`src/rtl/fpu_result_collector.sv`:
```
// fpu_result_collector
// Captures tagged 64-bit FP results into a small FIFO for host read-back.
// Classifies each accepted result (NaN / Inf / zero) into sticky flags and a
// saturating zero counter, and raises done once the sequencer has stopped and
// every captured result has been popped.
//
// Ports:
//   clk, rst          clock (rising edge), asynchronous active-high reset
//   res_valid         result strobe, one cycle per result
//   res_data, res_tag result word (IEEE-754 double) and issuing PC
//   stop_in           sequencer stop level
//   rd_en             host pop request
//   rd_data, rd_tag   popped entry, valid when rd_valid=1 (held otherwise)
//   empty, full,count FIFO occupancy status (registered)
//   overflow          sticky: a result was dropped because the FIFO was full
//   nan_flag,inf_flag sticky classification flags
//   zero_cnt          accepted +/-0 results, saturating at 255
//   done              sequencer stopped and all results drained
module fpu_result_collector #(
   parameter int unsigned DEPTH = 8,
   parameter int unsigned AW    = 3,
   parameter int unsigned TAG_W = 8
) (
   input  logic             clk,
   input  logic             rst,
   input  logic             res_valid,
   input  logic [63:0]      res_data,
   input  logic [TAG_W-1:0] res_tag,
   input  logic             stop_in,
   input  logic             rd_en,
   output logic [63:0]      rd_data,
   output logic [TAG_W-1:0] rd_tag,
   output logic             rd_valid,
   output logic             empty,
   output logic             full,
   output logic [AW:0]      count,
   output logic             overflow,
   output logic             nan_flag,
   output logic             inf_flag,
   output logic [7:0]       zero_cnt,
   output logic             done
);

   localparam int unsigned CW = AW + 1;
   localparam int unsigned EW = TAG_W + 64;
   localparam logic [CW-1:0] FULL_CNT = CW'(DEPTH);

   typedef enum logic [1:0] {
      S_IDLE  = 2'd0,
      S_RUN   = 2'd1,
      S_DRAIN = 2'd2,
      S_DONE  = 2'd3
   } state_t;

   logic [EW-1:0]    mem_q [DEPTH];

   logic [AW-1:0]    wr_ptr_q, wr_ptr_d;
   logic [AW-1:0]    rd_ptr_q, rd_ptr_d;
   logic [CW-1:0]    count_q, count_d;
   logic             empty_q, empty_d;
   logic             full_q, full_d;
   logic [63:0]      rd_data_q, rd_data_d;
   logic [TAG_W-1:0] rd_tag_q, rd_tag_d;
   logic             rd_valid_q, rd_valid_d;
   logic             overflow_q, overflow_d;
   logic             nan_q, nan_d;
   logic             inf_q, inf_d;
   logic [7:0]       zero_cnt_q, zero_cnt_d;
   logic             done_q, done_d;
   state_t           state_q, state_d;

   logic             wr_acc;
   logic             rd_acc;
   logic [10:0]      res_exp;
   logic [51:0]      res_man;
   logic             is_nan, is_inf, is_zero;
   logic [EW-1:0]    rd_entry;

   // A write is accepted when there is room, or when a pop frees a slot on the same edge
   assign wr_acc   = res_valid & (~full_q | rd_en);
   assign rd_acc   = rd_en & ~empty_q;
   assign rd_entry = mem_q[rd_ptr_q];

   // IEEE-754 double classification of the incoming word
   assign res_exp = res_data[62:52];
   assign res_man = res_data[51:0];
   assign is_nan  = (&res_exp) & (|res_man);
   assign is_inf  = (&res_exp) & ~(|res_man);
   assign is_zero = ~(|res_exp) & ~(|res_man);

   // Storage array; contents need no reset since occupancy is tracked by count
   always_ff @(posedge clk) begin
      if (wr_acc) begin
         mem_q[wr_ptr_q] <= {res_tag, res_data};
      end
   end

   // Datapath next-state: pointers, occupancy, read port, flags
   always_comb begin
      wr_ptr_d   = wr_ptr_q;
      rd_ptr_d   = rd_ptr_q;
      count_d    = count_q;
      rd_data_d  = rd_data_q;
      rd_tag_d   = rd_tag_q;
      rd_valid_d = 1'b0;
      overflow_d = overflow_q;
      nan_d      = nan_q;
      inf_d      = inf_q;
      zero_cnt_d = zero_cnt_q;

      if (wr_acc) begin
         wr_ptr_d = wr_ptr_q + AW'(1);
         if (is_nan) nan_d = 1'b1;
         if (is_inf) inf_d = 1'b1;
         if (is_zero && (zero_cnt_q != 8'hFF)) zero_cnt_d = zero_cnt_q + 8'd1;
      end else if (res_valid) begin
         overflow_d = 1'b1;
      end

      // Pop reads the pre-edge head, so a same-edge write never falls through
      if (rd_acc) begin
         rd_ptr_d   = rd_ptr_q + AW'(1);
         rd_data_d  = rd_entry[63:0];
         rd_tag_d   = rd_entry[EW-1:64];
         rd_valid_d = 1'b1;
      end

      count_d = count_q + CW'(wr_acc) - CW'(rd_acc);
      empty_d = (count_d == '0);
      full_d  = (count_d == FULL_CNT);
   end

   // Completion FSM next-state
   always_comb begin
      state_d = state_q;
      case (state_q)
         S_IDLE: begin
            if (wr_acc)       state_d = S_RUN;
            else if (stop_in) state_d = S_DONE;
         end
         S_RUN: begin
            if (stop_in) state_d = S_DRAIN;
         end
         S_DRAIN: begin
            if (wr_acc || !stop_in)                  state_d = S_RUN;
            else if (empty_q && !rd_acc)             state_d = S_DONE;
         end
         S_DONE: begin
            state_d = S_DONE;
         end
         default: state_d = S_IDLE;
      endcase
      done_d = (state_d == S_DONE);
   end

   always_ff @(posedge clk or posedge rst) begin
      if (rst) begin
         wr_ptr_q   <= '0;
         rd_ptr_q   <= '0;
         count_q    <= '0;
         empty_q    <= 1'b1;
         full_q     <= 1'b0;
         rd_data_q  <= '0;
         rd_tag_q   <= '0;
         rd_valid_q <= 1'b0;
         overflow_q <= 1'b0;
         nan_q      <= 1'b0;
         inf_q      <= 1'b0;
         zero_cnt_q <= '0;
         done_q     <= 1'b0;
         state_q    <= S_IDLE;
      end else begin
         wr_ptr_q   <= wr_ptr_d;
         rd_ptr_q   <= rd_ptr_d;
         count_q    <= count_d;
         empty_q    <= empty_d;
         full_q     <= full_d;
         rd_data_q  <= rd_data_d;
         rd_tag_q   <= rd_tag_d;
         rd_valid_q <= rd_valid_d;
         overflow_q <= overflow_d;
         nan_q      <= nan_d;
         inf_q      <= inf_d;
         zero_cnt_q <= zero_cnt_d;
         done_q     <= done_d;
         state_q    <= state_d;
      end
   end

   assign rd_data  = rd_data_q;
   assign rd_tag   = rd_tag_q;
   assign rd_valid = rd_valid_q;
   assign empty    = empty_q;
   assign full     = full_q;
   assign count    = count_q;
   assign overflow = overflow_q;
   assign nan_flag = nan_q;
   assign inf_flag = inf_q;
   assign zero_cnt = zero_cnt_q;
   assign done     = done_q;

endmodule

```
`config.mk`:
```
export PLATFORM = asap7
export DESIGN_NAME = fpu_result_collector
export DESIGN_NICKNAME = d
export VERILOG_FILES = /design/src/rtl/fpu_result_collector.sv
export SDC_FILE = /design/constraint.sdc
export NUM_CORES = 1
export LEC_CHECK = 0
export BUFFER_PORTS_ARGS = -buffer_cell BUFx2_ASAP7_75t_R
export CAP_MARGIN = 0
export CORE_UTILIZATION = 41
export CORNER = BC
export CTS_BUF_LIST = BUFx4_ASAP7_75t_R
export CTS_CLUSTER_SIZE = 16
export DETAILED_ROUTE_END_ITERATION = 16
export GPL_ROUTABILITY_DRIVEN = 0
export GPL_TIMING_DRIVEN = 0
export PLACE_DENSITY = 0.66
export SLEW_MARGIN = 10
export SYNTH_ARGS = -nofsm -noshare
export SYNTH_HDL_FRONTEND = slang
export SYNTH_SLANG_ARGS = --single-unit
```
`constraint.sdc`:
```
# times in ps, capacitances in fF
create_clock -name clk -period 330 [get_ports clk]
set_input_delay 0 -clock clk [delete_from_list [all_inputs] [get_ports clk]]
set_output_delay 0 -clock clk [all_outputs]
set_load 2 [all_outputs]
```
==> out/results.tsv, run 1 <==
stage	metric	value	unit
routing	vias_per_cell	7.18	
clock_network	cts_root_buf	BUFx4	
layout	area.growth.synth_to_final	19.0	%
clock_network	numClockSinks	675	
clock_network	cts_hold_buffers	606	
sta	slew_headroom	0.614	
routing	vias	34500	
sta	rsz0062_at_grt	false	
sta	tightest_slew	123	ps
clock_network	h-tree-depth	3	
floorplan	io_pins	168	
layout	final_area	528	um^2
grt	grt_use_total	0.117	
clock_network	clock_path_buffers	3	
clock_network	postCtsResizedCells	0	
power	switchingPower	0.00618	W
grt	grt_pass1_vias	30500	
synthesis	async_flop_share	0.147	
synthesis	ys_types	30	
power	clockPowerShare	0.134	
power	p_sw_frac	0.348	
critical_path	path_max_fanout	10	
place	dp_hpwl	7770	um
critical_path	crit_type	reg2reg	
routing	drtPass1Iterations	4	
routing	drcViolationCount	0	
synthesis	yosys_register_bits	675	
routing	routed_wl	12200	um
layout	fillCellCount	5770	
synthesis	netlist.area_leader.share	0.379	
place	place_area	465	um^2
synthesis	netlist_instances	3501	
routing	ant_nets	0	
synthesis	synthTopCellsByArea	DFFHQNx1 38%, AO21x1 11%, NOR2x1 10%	
routing	post_drt_wl_per_cell	2.53	um
layout	antenna_cells	0	
critical_path	reg2reg_from	full	
sta	fmax	3350	MHz
layout	drive_gt1_frac	0.358	
synthesis	synth-main-ff-cell	DFFHQNx1	
critical_path	cp.required	405	ps
synthesis	synth_common_cells	580 x AO21x1, 576 x DFFHQNx1, 514 x NOR2x1	
floorplan	start_util	0.413	
place	place.port_buffers	104	
hold_path	hold_path_class	in2reg	
floorplan	die_w	34.9	um
routing	drt_iter0_drc	693	
layout	multi_input_area	197	um^2
critical_path	worst_setup_path_end_kind	flop	
synthesis	seq_area_frac_synth	0.463	
clock_network	cts_setup_buffers	0	
floorplan	die_area	1220	um^2
floorplan	core	1070	um^2
layout	seq_area	205	um^2
power	internal_power	0.0116	W
sta	drv_slew	0	
critical_path	startpoint_type	flop	
clock_network	cts_made_buffers	114	
synthesis	synth.most_common_cell	AO21x1	
sta	fin_skew	6.68	ps
synthesis	yosys.area.top_type	DFFHQNx1	
grt	grt_max_degree	38	
critical_path	r2r-end	mem_q[5][17]	
synthesis	avgSynthCellArea	0.127	um^2
synthesis	ys_warn_count	1	
sta	setup_viol	0	
floorplan	rows	121	
grt	grt_pass1_wl	17700	um
clock_network	insertion_delay	86	ps
outcome	outcome	finished clean	
hold_path	hold_depth	8	
power	leakage	304	nW
power	ir_worst_vdd	9.27	mV
clock_network	clk_pin_slew	14	ps
sta	finalSetupTns	0	ps
critical_path	rr_worst_depth	10	
sta	hold_viol_final	0	
synthesis	syn_area	443	um^2
sta	fin_crit	299	ps
floorplan	die_h	34.9	um
critical_path	critical_path.startpoint	full	
hold_path	hold-path-endpoint	mem_q[2][6]	
critical_path	r2r_slack	31	ps
power	p_per_area	33600	nW/um^2
layout	nets	4505	
clock_network	cts_tree	done	
critical_path	arrival	374	ps
power	p_seq_frac	0.398	
hold_path	min_from	res_data[6]	
sta	period_share	0.906	
power	p_comb_frac	0.468	
grt	overflow	0	
flow_run	maxCapViolations	0	
==> cells in the final DEF (no fill, tap or decap) <==
cell type	n
AND5x1	2
AND4x1	6
OR2x2	3
OR2x4	1
OR3x2	1
INVx2	25
TIEHIx1	99
DFFASRHQNx1	99
BUFx2	1005
XOR2x2	2
OAI21x1	5
OR4x2	6
NAND2x1	363
OR5x1	9
BUFx6f	4
BUFx16f	2
OA211x2	291
FAx1	1
BUFx4f	2
BUFx3	18
AO21x1	580
NOR2x1	514
INVx3	4
OR4x1	11
INVx1	390
DFFHQNx1	576
OA21x2	73
OR3x1	151
AND2x2	4
XNOR2x2	6
AOI211x1	1
XNOR2x1	7
BUFx4	167
AND3x1	79
==> critical path, stage by stage, from the launching register on <==
cell and delay, ps:
DFFASRHQNx1 53, OAI21x1 9, BUFx2 17, BUFx2 19, NOR2x1 14, AND3x1 19
BUFx2 32, BUFx2 44, BUFx2 33, AO21x1 19, BUFx2 14
==> kinds of logic (layout without fill, tap and decap cells) <==
group,after synthesis,count (layout),share of synthesized area
other,1,99,0.0000986
flip-flops,675,675,0.463
buffers and inverters,709,1617,0.0923
adder cells (fa/ha/maj),1,1,0.000460
XOR/XNOR,15,15,0.00565
AO/OA/AOI/OAI,950,950,0.209
AND/OR/NAND/NOR,1150,1150,0.229
==> power by group through the flow <==
stage,clock network [W],registers [W],logic (W)
global route,0.00252,0.00714,0.00864
floorplan,0,0.00708,0.00675
finish,0.00239,0.00706,0.00831
detailed placement,0,0.00716,0.00786
global placement,0,0.00715,0.00782
CTS,0.00239,0.00706,0.00825
==> worst max path at each step <==
stage | to | cells after the start
2_1_floorplan | empty | 1
3_3_place_gp | empty | 2
3_5_place_dp | mem_q[7][17] | 7
4_1_cts | mem_q[7][29] | 10
5_1_grt | mem_q[5][17] | 10
6_report | mem_q[5][17] | 10
==> metrics by stage <==
step,setup slack [ps],instances,hold WS (ps),power (W),util
4_1_cts,32.3,4810,1.74,0.0177,0.492
2_1_floorplan,71.2,3599,2.94,0.0138,-
3_5_place_dp,55.2,4008,9.59,0.0150,0.433
6_report,31.1,4810,11.3,0.0178,0.492
5_1_grt,21.4,4810,2.95,0.0183,0.492
3_3_place_gp,-77.0,4006,18.5,0.0150,0.433
==> area by class of cell <==
class                      instances  share of cell area
sequential                       675               0.389
multi-input combinational       2116               0.373
timing repair buffer             712              0.0993
buffer                           319              0.0453
inverter                         390              0.0324
clock buffer                     167              0.0323
tap                              303              0.0167
tie                               99             0.00820
clock inverter                    29             0.00326
==> flip-flops by register name (all words and copies together) (netlist names) <==
name,count
rd_data,64
rd_tag,8
done,1
rd_ptr_q,3
nan_flag,1
state_q,2
rd_valid,1
count,4
full,1
wr_ptr_q,3
empty,1
inf_flag,1
overflow,1
mem_q,576
zero_cnt,8
==> per-layer routing <==
layer / global-route usage / routed length [um]
M5: 0.0229 / 290
M3: 0.234 / 5750
M4: 0.0328 / 1350
M7: 0 / 0
M2: 0.283 / 4780
M6: 0 / 6
(Power assumes the default switching activity.)
==> run 2, diff against run 1 <==
- CORE_ASPECT_RATIO: default -> 1.1
==> run 2 against run 1 <==
Net effect: clock power hardly changed; largest power group unchanged; combinational power barely moved; sequential power hardly changed; critical endpoint is now mem_q[5][14].
==> out/results.tsv, run 2 (same netlist as run 1, synthesis figures left out) <==
stage	metric	value	unit	change
outcome	outcome	finished clean		
grt	grt_use_total	0.117		-0.000405
critical_path	slowest_delay	53	ps	about the same
hold_path	hold_path_class	in2reg		
routing	wl_m4	1230	um	-9.1%
layout	drive_gt1_frac	0.356		-0.00194
routing	wl_m2	4640	um	-2.9%
routing	drt_iter0_drc	698		+0.72%
floorplan	die_w	33.4	um	-4.4%
floorplan	io_pins	168		unchanged
grt	grt_pass1_wl	17800	um	+0.19%
power	p_per_area	33700	nW/um^2	about the same
grt	grt_pass1_vias	31100		+2.0%
critical_path	reg2reg_from	full		
place	place.port_buffers	104		unchanged
layout	finalNonFillerCells	4813		+0.062%
clock_network	cts_tree	done		
critical_path	r2r_slack	31	ps	about the same
sta	setup_slack	31.1	ps	-0.00740 ps
critical_path	crit_type	reg2reg		
floorplan	core	1070	um^2	+0.12%
place	preCtsSetupSlack	54.5	ps	-0.718 ps
floorplan	start_util	0.413		-0.000517
critical_path	rr_worst_depth	10		unchanged
place	dp_hpwl	7760	um	about the same
critical_path	slowest_stage	DFFASRHQNx1		
power	internal_power	0.0116	W	about the same
critical_path	path_max_fanout	10		unchanged
routing	routed_wl	12100	um	-0.26%
grt	overflow	0		unchanged
routing	drcViolationCount	0		unchanged
clock_network	postCtsResizedCells	0		unchanged
critical_path	r2r-end	mem_q[5][14]		
clock_network	cts_setup_buffers	0		unchanged
power	leakage	303	nW	-0.15%
routing	vias_per_cell	7.15		-0.42%
clock_network	insertion_delay	86	ps	about the same
power	switchingPower	0.00618	W	about the same
sta	fin_skew	7.64	ps	+0.959 ps
routing	post_drt_wl_per_cell	2.52	um	-0.33%
sta	slew_headroom	0.608		-0.00569
clock_network	cts_made_buffers	114		unchanged
critical_path	path_cells	OAI21x1, BUFx2, BUFx2, NOR2x1, AND3x1, BUFx2, BUFx2, BUFx2, AO21x1, BUFx2		
clock_network	numClockSinks	675		unchanged
layout	final_cell_mix	994 x BUFx2, 580 x AO21x1, 576 x DFFHQNx1		
sta	rsz0062_at_grt	false		
critical_path	cp.required	404	ps	about the same
critical_path	critical_path.startpoint	full		
power	total_power	0.0178	W	about the same
routing	m3_length	5960	um	+3.6%
critical_path	worst_setup_path_end_kind	flop		
clock_network	clk_pin_slew	13	ps	about the same
flow_run	maxCapViolations	0		unchanged
floorplan	die_area	1220	um^2	about the same
sta	fin_crit	299	ps	+0.00740 ps
sta	setup_viol	0		unchanged
layout	fillCellCount	5888		+2.0%
clock_network	cts_root_buf	BUFx4		
critical_path	critical-path-top-delay-family	buffers and inverters		
power	ir_worst_vdd	6.92	mV	-25%
sta	fmax	3350	MHz	about the same
critical_path	worstSetupEndpoint	mem_q[5][14]		
layout	area.growth.synth_to_final	18.9	%	about the same
power	p_seq_frac	0.398		about the same
routing	dr.max_layer_used	M5		
layout	mostFrequentLayoutCell	BUFx2		
layout	regMostFlops	mem_q		
clock_network	clock_path_buffers	3		unchanged
routing	vias	34400		-0.36%
layout	nets	4494		-0.24%
routing	ant_nets	0		unchanged
grt	grt_max_degree	44		+16%
critical_path	arrival	373	ps	about the same
power	clockPowerShare	0.135		about the same
sta	period_share	0.906		about the same
sta	tightest_slew	125	ps	+1.82 ps
layout	largest_reg_flops	576		unchanged
critical_path	cp.depth	10		unchanged
place	dp.cells	4023		+0.37%
sta	drv_slew	0		unchanged
power	p_comb_frac	0.468		about the same
floorplan	rows	127		+5.0%
critical_path	critPathBufInv	6		unchanged
critical_path	cpMostUsedCell	BUFx2		
sta	hold_viol_final	0		unchanged
floorplan	die_h	36.5	um	+4.6%
layout	antenna_cells	0		unchanged
clock_network	h-tree-depth	3		unchanged
power	p_sw_frac	0.348		about the same
critical_path	startpoint_type	flop		
clock_network	cts_hold_buffers	594		-2.0%
routing	drtPass1Iterations	4		unchanged
## run 2: changes by cell type in the layout (fill, tap and decap cells not counted), sizes merged
cell	delta
INV	-2
BUF	-10
## run 2: power groups by stage
stage,combinational (W),clock [W],sequential [W]
CTS,0.00825,0.00240,0.00706
global placement,0.00781,0,0.00716
finish,0.00831,0.00239,0.00706
floorplan,0.00675,0,0.00708
global route,0.00864,0.00251,0.00715
detailed placement,0.00786,0,0.00716
## run 2: cell type report
cell class	instances	area, um^2	area share
plain buffers	319	23.9	0.0453
clock inverters	27	1.65	0.00312
clock buffers	168	17.1	0.0325
inverters	390	17.1	0.0324
tie cells	99	4.33	0.00821
well taps	318	9.27	0.0176
flip-flops and latches	675	205	0.390
repair buffers	701	51.6	0.0978
multi-input cells	2116	197	0.373
## run 2: how the worst min path moves through the flow
stage | start | end | slack, ps | depth (start not counted)
floorplan | res_valid | overflow | 3 | 1
global placement | res_data[10] | mem_q[5][10] | 18 | 2
detailed placement | rst | rd_data[22] | 10 | 2
CTS | res_data[55] | mem_q[5][55] | 0.01 | 8
global route | res_data[47] | mem_q[6][47] | 0.1 | 7
finish | res_data[47] | mem_q[5][47] | 7 | 7
## run 2: through the flow
stage | instance area, um^2 | hold WS (ps) | utilization | setup TNS, ps
finish | 527 | 7.07 | 0.491 | 0
global route | 527 | 0.100 | 0.491 | 0
CTS | 527 | 0.0141 | 0.491 | 0
detailed placement | 465 | 9.69 | 0.433 | 0
global placement | 465 | 18.3 | 0.433 | -82.4
floorplan | 448 | 2.94 | - | 0
## run 2: worst reg2reg max path, stage by stage, from the launching register on
cell         delay (ps)
DFFASRHQNx1          53
OAI21x1               9
BUFx2                17
BUFx2                19
NOR2x1               15
AND3x1               19
BUFx2                29
BUFx2                48
BUFx2                44
AO21x1               20
BUFx2                14
## run 2: per-layer routing
metal | up-vias | track usage
M1 | 13100 | -
M2 | 18900 | 0.272
M3 | 2051 | 0.242
M4 | 291 | 0.0287
M5 | 0 | 0.0233
M6 | 0 | 0
M7 | - | 0
==> run 3, diff against run 2 <==
- MAX_ROUTING_LAYER: default -> M5
==> run 3 against run 2 <==
Net effect: first-iteration DRC count grew 5.2%; non-clock buffer count rose by 1; via count down 1.1%; design area hardly changed; total power is essentially flat; utilization about the same; critical path type unchanged; largest cell class unchanged; highest routed layer unchanged.
==> out/results.tsv, run 3 (same netlist as run 1, synthesis figures left out) <==
stage	metric	value	unit	change
sta	fin_crit	296	ps	-2.93 ps
grt	globalRoutem3Util	0.243		about the same
layout	final_cell_mix	995 x BUFx2, 580 x AO21x1, 576 x DFFHQNx1		
clock_network	cts_root_buf	BUFx4		
power	leakage	303	nW	about the same
sta	hold_viol_final	0		unchanged
sta	fin_skew	8.40	ps	+0.759 ps
critical_path	cp.required	404	ps	about the same
routing	vias_per_cell	7.07		-1.1%
sta	fmax	3380	MHz	+0.99%
critical_path	startpoint_type	flop		
floorplan	die_w	33.4	um	unchanged
clock_network	cts_tree	done		
floorplan	io_pins	168		unchanged
grt	grt_use_m4	0.0290		+0.000346
floorplan	die_area	1220	um^2	unchanged
critical_path	arrival	370	ps	-3 ps
place	preCtsSetupSlack	54.4	ps	-0.0728 ps
critical_path	worst_setup_path_end_kind	flop		
routing	routed_wl	12100	um	about the same
hold_path	min_from	res_data[47]		
layout	drive_gt1_frac	0.356		about the same
sta	slew_headroom	0.620		+0.0113
hold_path	hold-path-endpoint	mem_q[5][47]		
critical_path	path_max_fanout	10		unchanged
layout	mostFrequentLayoutCell	BUFx2		
routing	wl_m4	1180	um	-3.3%
layout	area.growth.synth_to_final	19.0	%	about the same
power	p_per_area	33700	nW/um^2	about the same
critical_path	rr_worst_depth	10		unchanged
grt	grt_max_degree	44		unchanged
sta	tightest_slew	122	ps	-3.63 ps
grt	grt_use_total	0.152		+0.0352
sta	setup_viol	0		unchanged
hold_path	hold_depth	7		unchanged
layout	regMostFlops	mem_q		
layout	final_area	528	um^2	about the same
sta	drv_slew	0		unchanged
layout	largest_reg_flops	576		unchanged
layout	multi_input_area	197	um^2	unchanged
hold_path	hold_path_class	in2reg		
clock_network	insertion_delay	86	ps	about the same
critical_path	critical-path-top-delay-family	buffers and inverters		
critical_path	r2r-end	mem_q[5][14]		
routing	drtPass1Iterations	4		unchanged
place	dp_hpwl	7760	um	unchanged
routing	drt_iter0_drc	734		+5.2%
critical_path	r2r_slack	34	ps	+3 ps
flow_run	maxCapViolations	0		unchanged
floorplan	die_h	36.5	um	unchanged
routing	drcViolationCount	0		unchanged
layout	fillCellCount	5889		+0.017%
layout	antenna_cells	0		unchanged
clock_network	h-tree-depth	3		unchanged
sta	period_share	0.897		-0.00888
clock_network	cts_made_buffers	114		unchanged
place	place_area	465	um^2	unchanged
grt	use_m2	0.273		about the same
floorplan	core	1070	um^2	unchanged
critical_path	critPathBufInv	6		unchanged
routing	ant_nets	0		unchanged
sta	rsz0062_at_grt	false		
routing	vias	34000		-1.1%
clock_network	clock_path_buffers	3		unchanged
routing	wl_m2	4690	um	+1.2%
critical_path	crit_type	reg2reg		
grt	top_usage_layer	M2		
sta	setup_slack	34.0	ps	+2.93 ps
critical_path	slowest_stage	DFFASRHQNx1		
place	place.port_buffers	104		unchanged
floorplan	start_util	0.413		unchanged
floorplan	rows	127		unchanged
outcome	outcome	finished clean		
clock_network	postCtsResizedCells	0		unchanged
critical_path	cpMostUsedCell	BUFx2		
routing	post_drt_wl_per_cell	2.52	um	about the same
layout	nets	4495		+0.022%
grt	grt_pass1_wl	17800	um	about the same
layout	seq_area	205	um^2	unchanged
critical_path	path_cells	OAI21x1, BUFx2, BUFx2, NOR2x1, AND3x1, BUFx2, BUFx2, BUFx2, AO21x1, BUFx2		
clock_network	clk_pin_slew	13	ps	about the same
grt	grt_pass1_vias	31000		-0.31%
layout	utilization	0.491		about the same
clock_network	numClockSinks	675		unchanged
critical_path	slowest_delay	53	ps	about the same
power	ir_worst_vdd	6.90	mV	-0.27%
routing	m3_length	5960	um	unchanged
critical_path	reg2reg_from	full		
grt	overflow	0		unchanged
==> run 3: changes by cell type in the layout (fill, tap and decap cells not counted), sizes merged <==
cell | before | now
BUF | 1188 | 1189
==> run 3: stage by stage <==
step	setup TNS (ps)	hold WS, ps	cells	power (W)
after global routing	0	0.124	4814	0.0183
after floorplan	0	2.94	3599	0.0138
after detailed placement	0	9.71	4023	0.0150
after global placement	-82.5	18.3	4021	0.0150
after CTS	0	0.0831	4813	0.0177
final	0	6.87	4814	0.0178
==> run 3: area by class of cell <==
type | count | area share
multi-input combinational | 2116 | 0.373
timing repair buffer | 702 | 0.0979
buffer | 319 | 0.0453
clock inverter | 27 | 0.00312
clock buffer | 168 | 0.0325
sequential | 675 | 0.390
tap | 318 | 0.0176
tie | 99 | 0.00821
inverter | 390 | 0.0324
==> run 3: worst max path at each step <==
stage	from	end	cells past startpoint
finish	full	mem_q[5][14]	10
global route	full	mem_q[5][14]	10
detailed placement	full	mem_q[7][51]	7
global placement	rst	empty	2
CTS	full	mem_q[5][69]	10
floorplan	rst	empty	1
==> run 3: timing repair <==
action / CTS / global route
hold endpoints to repair: 694 / 1
hold buffers: 595 / 1
setup buffers: 0 / 0
==> run 3: worst min-delay path, stage by stage <==
cell    delay [ps]
BUFx2           10
BUFx2           12
BUFx2           12
BUFx2           16
BUFx2           14
BUFx2           18
AO21x1          18
==> run 3: report_power, final <==
group          total (W)  leakage [nW]  internal, W  switching [W]
logic            0.00830           190      0.00443        0.00388
clock network    0.00240          13.7      0.00122        0.00117
registers        0.00706          99.6      0.00592        0.00114
==> run 3: per-layer routing <==
metal | share of wire | vias up
M1 | - | 13100
M2 | 0.39 | 18700
M3 | 0.49 | 1866
M4 | 0.097 | 293
M5 | 0.025 | 0
M6 | 0 | 0
M7 | 0 | -
